### src/rtl/data_bus_bridge_pkg.sv
// Shared widths and FSM state type for the MEM-stage data bus bridge.
package data_bus_bridge_pkg;

   localparam int unsigned AddrBus        = 32;
   localparam int unsigned DataBus        = 32;
   localparam int unsigned MemSelBus      = 4;
   localparam int unsigned BridgeStateBus = 3;

   typedef enum logic [BridgeStateBus-1:0] {
      BrIdle  = 3'd0,
      BrReq   = 3'd1,
      BrWait  = 3'd2,
      BrDone  = 3'd3,
      BrDrain = 3'd4
   } bridge_state_e;

endpackage

### src/rtl/data_bus_bridge.sv
// Adapts single-cycle MEM RAM controls to a request/response data bus, stalling the pipeline
// until each access completes and holding the last read word for WB.
module data_bus_bridge
   import data_bus_bridge_pkg::*;
#(
   parameter int unsigned ADDR_WIDTH = AddrBus,
   parameter int unsigned DATA_WIDTH = DataBus
) (
   input  logic                  clk,
   input  logic                  rst_n,
   input  logic                  ram_en,
   input  logic [MemSelBus-1:0]  ram_write_en,
   input  logic [ADDR_WIDTH-1:0] ram_addr,
   input  logic [DATA_WIDTH-1:0] ram_write_data,
   input  logic                  flush,
   output logic                  stall_req,
   output logic [DATA_WIDTH-1:0] rdata_out,
   output logic                  bus_req,
   output logic                  bus_wr,
   output logic [MemSelBus-1:0]  bus_wstrb,
   output logic [ADDR_WIDTH-1:0] bus_addr,
   output logic [DATA_WIDTH-1:0] bus_wdata,
   input  logic                  bus_addr_ok,
   input  logic                  bus_data_ok,
   input  logic [DATA_WIDTH-1:0] bus_rdata
);

   bridge_state_e         state_q, state_d;
   logic                  bus_req_q, bus_req_d;
   logic                  bus_wr_q, bus_wr_d;
   logic [MemSelBus-1:0]  bus_wstrb_q, bus_wstrb_d;
   logic [ADDR_WIDTH-1:0] bus_addr_q, bus_addr_d;
   logic [DATA_WIDTH-1:0] bus_wdata_q, bus_wdata_d;
   logic [DATA_WIDTH-1:0] rdata_q, rdata_d;
   logic                  launch;

   always_ff @(posedge clk or negedge rst_n) begin
      if (!rst_n) begin
         state_q <= BrIdle;
      end else begin
         state_q <= state_d;
      end
   end

   // Once the bus has accepted a request it owns the transaction, so a flush must drain it.
   always_comb begin
      state_d = state_q;
      case (state_q)
         BrIdle: begin
            if (ram_en && !flush) state_d = BrReq;
         end
         BrReq: begin
            if (bus_addr_ok) begin
               if (bus_data_ok) state_d = flush ? BrIdle : BrDone;
               else             state_d = flush ? BrDrain : BrWait;
            end else if (flush) begin
               state_d = BrIdle;
            end
         end
         BrWait: begin
            if (bus_data_ok)  state_d = flush ? BrIdle : BrDone;
            else if (flush)   state_d = BrDrain;
         end
         BrDone:  state_d = BrIdle;
         BrDrain: begin
            if (bus_data_ok) state_d = BrIdle;
         end
         default: state_d = BrIdle;
      endcase
   end

   assign stall_req = ram_en && (state_q != BrDone) && !flush;
   assign launch    = (state_q == BrIdle) && ram_en && !flush;

   always_comb begin
      bus_req_d   = (state_d == BrReq);
      bus_wr_d    = bus_wr_q;
      bus_wstrb_d = bus_wstrb_q;
      bus_addr_d  = bus_addr_q;
      bus_wdata_d = bus_wdata_q;
      rdata_d     = rdata_q;
      if (launch) begin
         bus_wr_d    = |ram_write_en;
         bus_wstrb_d = ram_write_en;
         bus_addr_d  = ram_addr;
         bus_wdata_d = ram_write_data;
      end
      // DONE is only reached by an unflushed completion, so drained data never lands here.
      if (state_d == BrDone && !bus_wr_q) begin
         rdata_d = bus_rdata;
      end
   end

   always_ff @(posedge clk or negedge rst_n) begin
      if (!rst_n) begin
         bus_req_q   <= 1'b0;
         bus_wr_q    <= 1'b0;
         bus_wstrb_q <= '0;
         bus_addr_q  <= '0;
         bus_wdata_q <= '0;
         rdata_q     <= '0;
      end else begin
         bus_req_q   <= bus_req_d;
         bus_wr_q    <= bus_wr_d;
         bus_wstrb_q <= bus_wstrb_d;
         bus_addr_q  <= bus_addr_d;
         bus_wdata_q <= bus_wdata_d;
         rdata_q     <= rdata_d;
      end
   end

   assign bus_req   = bus_req_q;
   assign bus_wr    = bus_wr_q;
   assign bus_wstrb = bus_wstrb_q;
   assign bus_addr  = bus_addr_q;
   assign bus_wdata = bus_wdata_q;
   assign rdata_out = rdata_q;

endmodule
### config.mk
export PLATFORM = ihp-sg13g2
export DESIGN_NAME = data_bus_bridge
export DESIGN_NICKNAME = d
export VERILOG_FILES = /design/src/rtl/data_bus_bridge_pkg.sv /design/src/rtl/data_bus_bridge.sv
export SDC_FILE = /design/constraint.sdc
export NUM_CORES = 1
export LEC_CHECK = 0
export BUFFER_PORTS_ARGS = -buffer_cell sg13g2_buf_2
export CORE_ASPECT_RATIO = 0.6
export CORE_UTILIZATION = 45
export DETAILED_ROUTE_END_ITERATION = 6
export PLACE_DENSITY = 0.81
export SLEW_MARGIN = 20
export SYNTH_ARGS = -nofsm -noshare
export SYNTH_HDL_FRONTEND = slang
export SYNTH_SLANG_ARGS = --single-unit
### constraint.sdc
create_clock -name clk -period 1.55 [get_ports clk]
set_clock_uncertainty 0.05 [all_clocks]
set_input_delay 0.31 -clock clk [delete_from_list [all_inputs] [get_ports clk]]
set_output_delay 0.31 -clock clk [all_outputs]
set_load 0.005 [all_outputs]
==> results.sh, run 1 <==
export IMPL_status="complete, but fails checks"
export IMPL_violations="fanout limit"
export IMPL_grt_pass1_vias=3360
export IMPL_grt_usage_pct=8.16
export IMPL_gr_usage_metal3_pct=15.5
export IMPL_fin_crit_sh_pct=84.7
export IMPL_die_area_um2=27400
export IMPL_dr_total_vias=2822
export IMPL_synth_top_area_share_pct=68.0
export IMPL_syn_inst=245
export IMPL_drc=0
export IMPL_fp_row_count=26
export IMPL_area_growth_pct=36.2
export IMPL_dp_slack_ns=0.133
export IMPL_syn_area_um2=7560
export IMPL_avgViaCountPerCell=5.58
export IMPL_crit_slowest_cell="dfrbpq_1"
export IMPL_grt_pass1_wl_um=24200
export IMPL_power_uw=9090
export IMPL_max_freq_mhz=761
export IMPL_startpoint_type="flip-flop"
export IMPL_postRouteAntennaNets=0
export IMPL_grt_util_metal2_pct=17.3
export IMPL_crit_chain="nor2b_1, a21oi_1, buf_2"
export IMPL_synth_cell_types=23
export IMPL_antenna_found_initial=0
export IMPL_syn_num_nets=351
export IMPL_cts_setup_buffers=0
export IMPL_crit_arrival_ns=0.95
export IMPL_slowest_delay_ns=0.27
export IMPL_grt_max_degree=17
export IMPL_fill_cells=747
export IMPL_worstMarginPinSlew_ns=0.239
export IMPL_critical_path_required_ns=1.19
export IMPL_synth_largest_area_cell="dfrbpq_1"
export IMPL_leakage_uw=0.479
export IMPL_ir_worst_vdd_uv=5970
export IMPL_gp_congestion=0.601
export IMPL_die_x_um=202
export IMPL_relSlewSlack_pct=90.5
export IMPL_drive_gt1_share_pct=48.4
export IMPL_fin_crit_ns=1.31
export IMPL_cts_buffer_depth=2
export IMPL_fin_nets=607
export IMPL_slew_violations=0
export IMPL_pin_count=209
export IMPL_start_util_pct=46.1
export IMPL_post_dp_hpwl_um=13600
export IMPL_core_um2=16400
export IMPL_die_h_um=135
export IMPL_max_cap_viol_count=0
export IMPL_io_buffer_count=208
export IMPL_wl_per_cell_um=32.8
export IMPL_finalHoldViolations=0
export IMPL_grt_busiest_layer="Metal2"
export IMPL_clock_latency_ns=0.30
export IMPL_ctsResizeCount=0
export IMPL_drt_first_pass_iters=4
export IMPL_power_density_nw_per_um2=883
export IMPL_grt_setup_unrepaired="no"
export IMPL_numClockSinks=105
export IMPL_drt_initial_drc_count=76
export IMPL_ys_warnings_count=1
export IMPL_grtUsagemetal4_pct=0
export IMPL_setup_ws_ns=0.237
export IMPL_clk_pin_slew_ns=0.03
export IMPL_diodes=0
export IMPL_h_tree_depth=4
export IMPL_postSynthAreaPerCell_um2=30.9
export IMPL_synth_seq_cells=105
export IMPL_clockRootBuffer="buf_8"
export IMPL_routed_wl_um=16600
export IMPL_critPathKind="reg2out"
export IMPL_fin_tns_setup_ns=0
export IMPL_drv_fanout=1
export IMPL_seq_area_frac_synth_pct=68.0
export IMPL_ctsHoldBuffers=0
export IMPL_cts_tree="done"
export IMPL_grt_overflow_total=0
export IMPL_synth_area_top_cells="dfrbpq_1, mux2_1, buf_16, buf_4, mux2_2"
export IMPL_crit_fanout=8
export IMPL_hold_class="in2reg"
export IMPL_cts_buffers_inserted=17
export IMPL_tap_cells=0
export IMPL_end_kind="primary output"
export IMPL_setup_viol=0
==> layout by cell type (no fill, tap or decap) <==
| master | Yosys | layout |
|---|---|---|
| a21o_1 | 1 | 1 |
| a21oi_1 | 2 | 2 |
| a21oi_2 | 1 | 1 |
| and2_1 | 1 | 1 |
| buf_1 | 0 | 28 |
| buf_16 | 4 | 16 |
| buf_2 | 1 | 215 |
| buf_4 | 7 | 6 |
| buf_8 | 1 | 2 |
| dfrbpq_1 | 105 | 105 |
| inv_1 | 1 | 8 |
| mux2_1 | 99 | 99 |
| mux2_2 | 2 | 2 |
| nand2_1 | 1 | 1 |
| nand2b_1 | 3 | 3 |
| nand3_1 | 1 | 1 |
| nand3b_1 | 1 | 1 |
| nor2b_1 | 3 | 3 |
| nor2b_2 | 2 | 2 |
| nor3_1 | 2 | 2 |
| nor4_1 | 3 | 3 |
| o21ai_1 | 2 | 2 |
| or4_1 | 1 | 1 |
| or4_2 | 1 | 1 |
==> final timing paths <==
| path | slack, ns | cells after the start | end | start |
|---|---|---|---|---|
| setup reg to reg | 0.24 | 6 | rdata_out[24] | state_q[1] |
| setup / recovery | 0.24 | 3 | stall_req | state_q[0] |
| min in group asynchronous | 0.22 | 1 | bus_wdata[26] | rst_n |
| max in group asynchronous | 0.77 | 3 | bus_wdata[15] | rst_n |
| hold / removal | 0.11 | 2 | state_q[2] | bus_data_ok |
| hold reg to reg | 0.26 | 2 | bus_wr | bus_wr |
==> per-layer routing <==
layer	part of all wire [%]	routed length (um)
Metal2	46	7580
Metal3	54	8890
Metal4	0.78	129
Metal5	0	0
==> worst max-delay path, delay by kind of cell (launching register included) <==
family                 cells  cell delay [ns]
buffers and inverters      1             0.11
flip-flops                 1             0.27
AO/OA/AOI/OAI              1             0.11
AND/OR/NAND/NOR            1             0.17
==> state kept, by name (all words and copies together), names as in the netlist <==
| signal | cells |
|---|---|
| bus_wstrb | 4 |
| rdata_out | 32 |
| bus_wdata | 32 |
| bus_wr | 1 |
| bus_addr | 32 |
| state_q | 3 |
| bus_req | 1 |
==> final cells by class <==
cell class,instances,area (um^2),share of cell area [%]
Sequential cell,105,5140,49.9
Clock inverter,7,38.1,0.370
Multi-Input combinational cell,126,2100,20.4
Timing Repair Buffer,250,2260,22.0
Inverter,1,5.44,0.0528
Clock buffer,17,749,7.28
==> where the power goes <==
part / internal (uW) / switching, uW
combinational: 1010 / 546
sequential: 4880 / 320
clock: 1560 / 777
total: 7450 / 1640
==> synthesized netlist by cell type, drive strengths merged <==
library cell / n
dfrbpq: 105
buf: 13
mux2: 101
nand3: 1
a21o: 1
nor4: 3
nor2b: 5
nand2b: 3
or4: 2
inv: 1
and2: 1
nand3b: 1
nor3: 2
nand2: 1
a21oi: 3
o21ai: 2
==> kinds of logic after synthesis <==
kind of cell           Yosys count  share of synthesized area [%]
buffers and inverters           14                           4.25
AOI/OAI and AO/OA                6                          0.840
muxes                          101                           24.3
and+or+nand+nor                 19                           2.64
DFF                            105                           68.0
==> per-stage QoR <==
stage	hold slack [ns]	instance area, um^2	cells	utilization [%]
5_1_grt	0.101	10300	506	62.7
4_1_cts	0.0944	10300	506	62.7
2_1_floorplan	0.228	7560	245	-
3_5_place_dp	0.250	9510	482	57.9
6_report	0.113	10300	506	62.7
3_3_place_gp	0.250	9510	482	57.9
No activity file was read; power rests on OpenSTA's default activity.
==> inputs of run 2 (changes only) <==
ABC_AREA = 1   (was default)
PLACE_DENSITY = 0.8   (was 0.81)
clock period = 1.3 ns   (was 1.55 ns; I/O delays follow)
==> run 2 against run 1 <==
Net effect: the flow still finishes with violations (fanout limit); final cell count up 16%; register-to-register slack got worse by 0.11 ns; global-route usage increased by 0.46 points; total power up 14%; non-clock buffer count rose by 18; combinational power grew 9.6%; area after synthesis grew 5.2%; highest routed layer unchanged; sequential power up 13%; clock power grew 19%; largest power group unchanged; final area up 4.2%.
==> results.sh, run 2 <==
export IMPL_violations="fanout limit"
export IMPL_finalHoldViolations=0
export IMPL_slew_violations=0
export IMPL_hold_ws_ns=0.0880
export IMPL_grt_busiest_layer="Metal2"
export IMPL_slowest_delay_ns=0.22
export IMPL_syn_area_um2=7960
export IMPL_power_density_nw_per_um2=968
export IMPL_gr_usage_metal3_pct=15.4
export IMPL_dp_slack_ns=0.0398
export IMPL_crit_chain="inv_4, nor2_2, nand3_1, nand2_1, nand4_1, buf_4, buf_2, nand2_2, nand2_1"
export IMPL_fill_cells=779
export IMPL_fp_row_count=26
export IMPL_drc=0
export IMPL_tap_cells=0
export IMPL_grtUsagemetal4_pct=0
export IMPL_h_tree_depth=4
export IMPL_avgViaCountPerCell=5.67
export IMPL_postSynthAreaPerCell_um2=25.1
export IMPL_grt_overflow_total=0
export IMPL_worstMarginPinSlew_ns=0.241
export IMPL_synth_cell_types=21
export IMPL_wl_per_cell_um=31.5
export IMPL_clockRootBuffer="buf_8"
export IMPL_routed_wl_um=18500
export IMPL_critical_path_required_ns=1.42
export IMPL_ff_latch_area_um2=5140
export IMPL_synth_largest_area_cell="dfrbpq_1"
export IMPL_setup_ws_ns=0.123
export IMPL_critPathKind="reg2reg"
export IMPL_drt_initial_drc_count=146
export IMPL_die_x_um=207
export IMPL_fin_crit_sh_pct=90.5
export IMPL_crit_arrival_ns=1.30
export IMPL_ys_warnings_count=1
export IMPL_relSlewSlack_pct=90.4
export IMPL_yosysMostFrequentCell="dfrbpq_1"
export IMPL_synth_area_top_cells="dfrbpq_1, mux2_1, nand4_1, nand2_2, nand2_1"
export IMPL_drive_gt1_share_pct=47.9
export IMPL_crit_fanout=8
export IMPL_cts_buffer_depth=2
export IMPL_fin_nets=688
export IMPL_ctsHoldBuffers=0
export IMPL_diodes=0
export IMPL_status="complete, but fails checks"
export IMPL_end_kind="flip-flop"
export IMPL_grt_setup_unrepaired="no"
export IMPL_pin_count=209
export IMPL_fin_cells=587
export IMPL_syn_inst=317
export IMPL_design_area_um2=10700
export IMPL_io_buffer_count=208
export IMPL_ir_worst_vdd_uv=10200
export IMPL_drv_fanout=1
export IMPL_area_growth_pct=35.0
export IMPL_cts_buffers_inserted=17
export IMPL_crit_slowest_cell="dfrbpq_1"
export IMPL_dp_cells=563
export IMPL_cts_tree="done"
export IMPL_cts_setup_buffers=0
export IMPL_setup_viol=0
export IMPL_start_util_pct=47.2
export IMPL_startpoint_type="flip-flop"
export IMPL_ctsResizeCount=0
export IMPL_post_dp_hpwl_um=15400
export IMPL_gp_congestion=0.576
export IMPL_grt_util_metal2_pct=19.5
export IMPL_layout_common_cells="buf_2, dfrbpq_1, mux2_1, buf_1, nand2_1"
export IMPL_seq_area_frac_synth_pct=64.7
export IMPL_synth_common_cells="dfrbpq_1, mux2_1, nand2_1"
export IMPL_dr_total_vias=3331
export IMPL_synth_top_area_share_pct=64.7
export IMPL_final_common_cell="buf_2"
export IMPL_clk_pin_slew_ns=0.03
export IMPL_grt_pass1_wl_um=27700
export IMPL_fin_tns_setup_ns=0
export IMPL_core_um2=16800
export IMPL_grt_max_degree=17
export IMPL_fin_crit_ns=1.18
export IMPL_antenna_found_initial=0
export IMPL_grt_pass1_vias=3733
export IMPL_worst_path_most_repeated_cell="nand2_1"
export IMPL_synth_seq_cells=105
export IMPL_drt_first_pass_iters=4
export IMPL_die_area_um2=28500
export IMPL_numClockSinks=105
export IMPL_max_cap_viol_count=0
export IMPL_max_freq_mhz=850
export IMPL_die_h_um=138
export IMPL_placed_cell_area_um2=9950
export IMPL_multi_input_area_um2=2340
export IMPL_hold_class="in2reg"
export IMPL_grt_usage_pct=8.62
export IMPL_leakage_uw=0.477
export IMPL_synth_flop_cell="dfrbpq_1"
export IMPL_clock_latency_ns=0.29
export IMPL_syn_num_nets=423
export IMPL_postRouteAntennaNets=0
## run 2: cell count changes after synthesis, sizes merged, moves of 2 or more
cell,delta
nand2,+68
nor2,+4
nand4,+33
nor2b,-5
buf,+9
nand2b,-2
nor4,-3
mux2,-34
or4,-2
o21ai,-2
inv,+4
nand3,+2
## run 2: area by class of cell
class	instances	share of cell area (%)
sequential	105	47.9
timing repair buffer	268	22.6
multi-input combinational	185	21.8
inverter	5	0.338
clock buffer	17	6.98
clock inverter	7	0.355
## run 2: power breakdown
group / switching, uW / total (uW) / internal [uW]
registers: 336 / 5900 / 5570
clock network: 926 / 2780 / 1860
logic: 672 / 1710 / 1040
total: 1930 / 10400 / 8460
## run 2: kinds of logic (layout without fill, tap and decap cells)
| kind of cell | count (synthesis) | after routing | share of synthesized area (%) |
|---|---|---|---|
| simple gates | 112 | 112 | 13.3 |
| buf+inv | 27 | 297 | 5.93 |
| compound gates | 6 | 6 | 0.821 |
| mux | 67 | 67 | 15.3 |
| flops | 105 | 105 | 64.7 |
## run 2: worst max-delay path, delay by kind of cell (launching register included)
kind | cells | cell delay [ns]
AND/OR/NAND/NOR | 6 | 0.45
buffers and inverters | 3 | 0.32
flip-flops | 1 | 0.22
## run 2: worst paths after layout
kind / from / end / slack (ns) / depth (start not counted)
max: state_q[0] / rdata_out[26] / 0.12 / 9
min: bus_rdata[11] / rdata_out[11] / 0.09 / 3
max reg2reg: state_q[0] / rdata_out[26] / 0.12 / 9
min reg2reg: rdata_out[21] / rdata_out[21] / 0.24 / 2
max in group asynchronous: rst_n / rdata_out[13] / 0.52 / 4
min in group asynchronous: rst_n / state_q[2] / 0.21 / 1
## run 2: through the flow
stage                     util (%)  power [uW]
after floorplan                  -        6570
after global placement        59.0        7590
after detailed placement      59.1        7660
after CTS                     63.8       10500
after global routing          63.8       10800
final                         63.8       10400
## run 2: per-layer routing
metal,vias to the layer above,wire [um]
Metal4,0,171
Metal5,-,0
Metal3,31,9270
Metal2,1577,9070
Metal1,1723,-
==> inputs of run 3 (changes only) <==
CORE_UTILIZATION = 30   (was 45)
HOLD_SLACK_MARGIN = 0.12   (was default)
PLACE_DENSITY = 0.57   (was 0.8)
==> run 3 against run 2 <==
Net effect: die area grew 39%; sequential power about the same; wire length up 9.1%; via count increased by 11%; final area up 16%; first-iteration DRC count rose by 3.4%; critical path depth down 1; the run still ends with fanout limit unresolved; count of clock-buffer cells in the layout unchanged; largest cell class unchanged; core utilization down 16 points; sequential share of layout area fell by 6.4 points; global-route usage decreased by 1.9 points; final cell count grew 18%; critical endpoint is now rdata_out[27].
==> results.sh, run 3 (synthesis gave the netlist of run 2 again) <==
export IMPL_crit_fanout=8
export IMPL_relSlewSlack_pct=90.4
export IMPL_clockRootBuffer="buf_8"
export IMPL_grt_max_degree=17
export IMPL_startpoint="state_q[0]"
export IMPL_die_area_um2=39500
export IMPL_layout_common_cells="buf_2, dfrbpq_1, dlygate4sd3_1, mux2_1, buf_1"
export IMPL_postRouteAntennaNets=0
export IMPL_drv_fanout=1
export IMPL_fin_crit_sh_pct=91.4
export IMPL_path_delay_family="simple AND/OR/NAND/NOR gates"
export IMPL_numClockSinks=105
export IMPL_routed_wl_um=20200
export IMPL_fin_tns_setup_ns=0
export IMPL_drt_first_pass_iters=6
export IMPL_max_cap_viol_count=0
export IMPL_power_uw=10600
export IMPL_fin_crit_ns=1.19
export IMPL_clk_pin_slew_ns=0.03
export IMPL_start_util_pct=30.4
export IMPL_setup_viol=0
export IMPL_avgViaCountPerCell=5.37
export IMPL_end_kind="flip-flop"
export IMPL_post_dp_hpwl_um=15500
export IMPL_path_buf_inv=3
export IMPL_critPathKind="reg2reg"
export IMPL_gp_congestion=0.578
export IMPL_h_tree_depth=4
export IMPL_rr_endpoint="rdata_out[27]"
export IMPL_placed_cell_area_um2=9950
export IMPL_max_freq_mhz=842
export IMPL_area_growth_pct=55.9
export IMPL_pin_count=209
export IMPL_slowest_delay_ns=0.22
export IMPL_leakage_uw=0.978
export IMPL_grt_usage_pct=6.69
export IMPL_startpoint_type="flip-flop"
export IMPL_cts_buffers_inserted=17
export IMPL_tap_cells=0
export IMPL_crit_slowest_cell="dfrbpq_1"
export IMPL_finalHoldViolations=0
export IMPL_grt_pass1_wl_um=30300
export IMPL_diodes=0
export IMPL_hold_class="in2reg"
export IMPL_die_h_um=161
export IMPL_clock_latency_ns=0.29
export IMPL_wl_metal2_um=11300
export IMPL_grt_setup_unrepaired="no"
export IMPL_grt_pass1_vias=4119
export IMPL_drive_gt1_share_pct=41.2
export IMPL_cts_tree="done"
export IMPL_cts_buffer_depth=2
export IMPL_power_density_nw_per_um2=851
export IMPL_violations="fanout limit"
export IMPL_design_area_um2=12400
export IMPL_crit_arrival_ns=1.31
export IMPL_min_delay_path_depth=3
export IMPL_dr_wl_metal3_um=8600
export IMPL_fin_nets=791
export IMPL_io_buffer_count=208
export IMPL_metal4_length_um=333
export IMPL_slew_violations=0
export IMPL_endpoint="rdata_out[27]"
export IMPL_die_x_um=245
export IMPL_grt_overflow_total=0
export IMPL_ir_worst_vdd_uv=17900
export IMPL_worstMarginPinSlew_ns=0.241
export IMPL_r2r_start="state_q[0]"
export IMPL_wl_per_cell_um=29.3
export IMPL_antenna_found_initial=0
export IMPL_critical_path_required_ns=1.43
export IMPL_fp_row_count=33
export IMPL_final_common_cell="buf_2"
export IMPL_crit_chain="inv_4, nor2_2, nand3_1, a21oi_2, buf_8, buf_2, nand4_1, nand2_1"
export IMPL_drc=0
export IMPL_r2r_slack_ns=0.11
export IMPL_cp_depth=8
export IMPL_status="complete, but fails checks"
export IMPL_fill_cells=1471
export IMPL_core_um2=26200
export IMPL_drt_initial_drc_count=151
export IMPL_dr_total_vias=3702
export IMPL_reg2regPathDepth=8
## run 3: layout make-up
type | count | area (um^2) | area share [%]
Clock inverter | 7 | 38.1 | 0.307
Timing Repair Buffer | 371 | 4100 | 33.0
Sequential cell | 105 | 5140 | 41.5
Clock buffer | 17 | 749 | 6.04
Multi-Input combinational cell | 185 | 2340 | 18.9
Inverter | 5 | 36.3 | 0.293
## run 3: per-layer routing
| metal | track usage [%] | part of all wire, % | vias up |
|---|---|---|---|
| Metal5 | 0 | 0 | - |
| Metal4 | 0 | 1.6 | 0 |
| Metal3 | 10.5 | 43 | 47 |
| Metal2 | 17.0 | 56 | 1730 |
| Metal1 | - | - | 1925 |
## run 3: where the power goes
part | internal [uW] | switching [uW] | total, uW
logic | 1200 | 665 | 1870
clock network | 1860 | 940 | 2800
registers | 5570 | 323 | 5890
## run 3: how the worst min path moves through the flow
stage,startpoint,endpoint,slack (ns)
after floorplan,bus_wstrb[2],bus_wstrb[2],0.22
after global placement,rdata_out[31],rdata_out[31],0.23
after detailed placement,rdata_out[13],rdata_out[13],0.24
after CTS,ram_write_en[1],bus_wstrb[1],0.12
after global routing,ram_write_en[2],bus_wstrb[2],0.12
final,ram_write_en[2],bus_wstrb[2],0.13
## run 3: timing repair
action / 4_1_cts / 5_1_grt
hold buffers: 97 / 3
setup buffers: 0 / 4
endpoints found under the hold margin: 98 / 3
setup endpoints to repair: 0 / 13
resized for setup: 0 / 2
## run 3: worst register-to-register path: cells and delay by family, from the launching register on
family          cells  stage delay [ns]
simple gates        4             0.36
buf+inv             3             0.28
flops               1             0.22
compound gates      1             0.15
## run 3: per-stage QoR
step	std cells	utilization (%)	hold slack (ns)	worst slack [ns]
after CTS	683	47.1	0.123	0.0798
after floorplan	317	-	0.225	0.308
after global placement	560	38.0	0.233	0.107
final	690	47.4	0.127	0.112
after detailed placement	562	38.0	0.236	0.0573
after global routing	690	47.4	0.122	0.00290
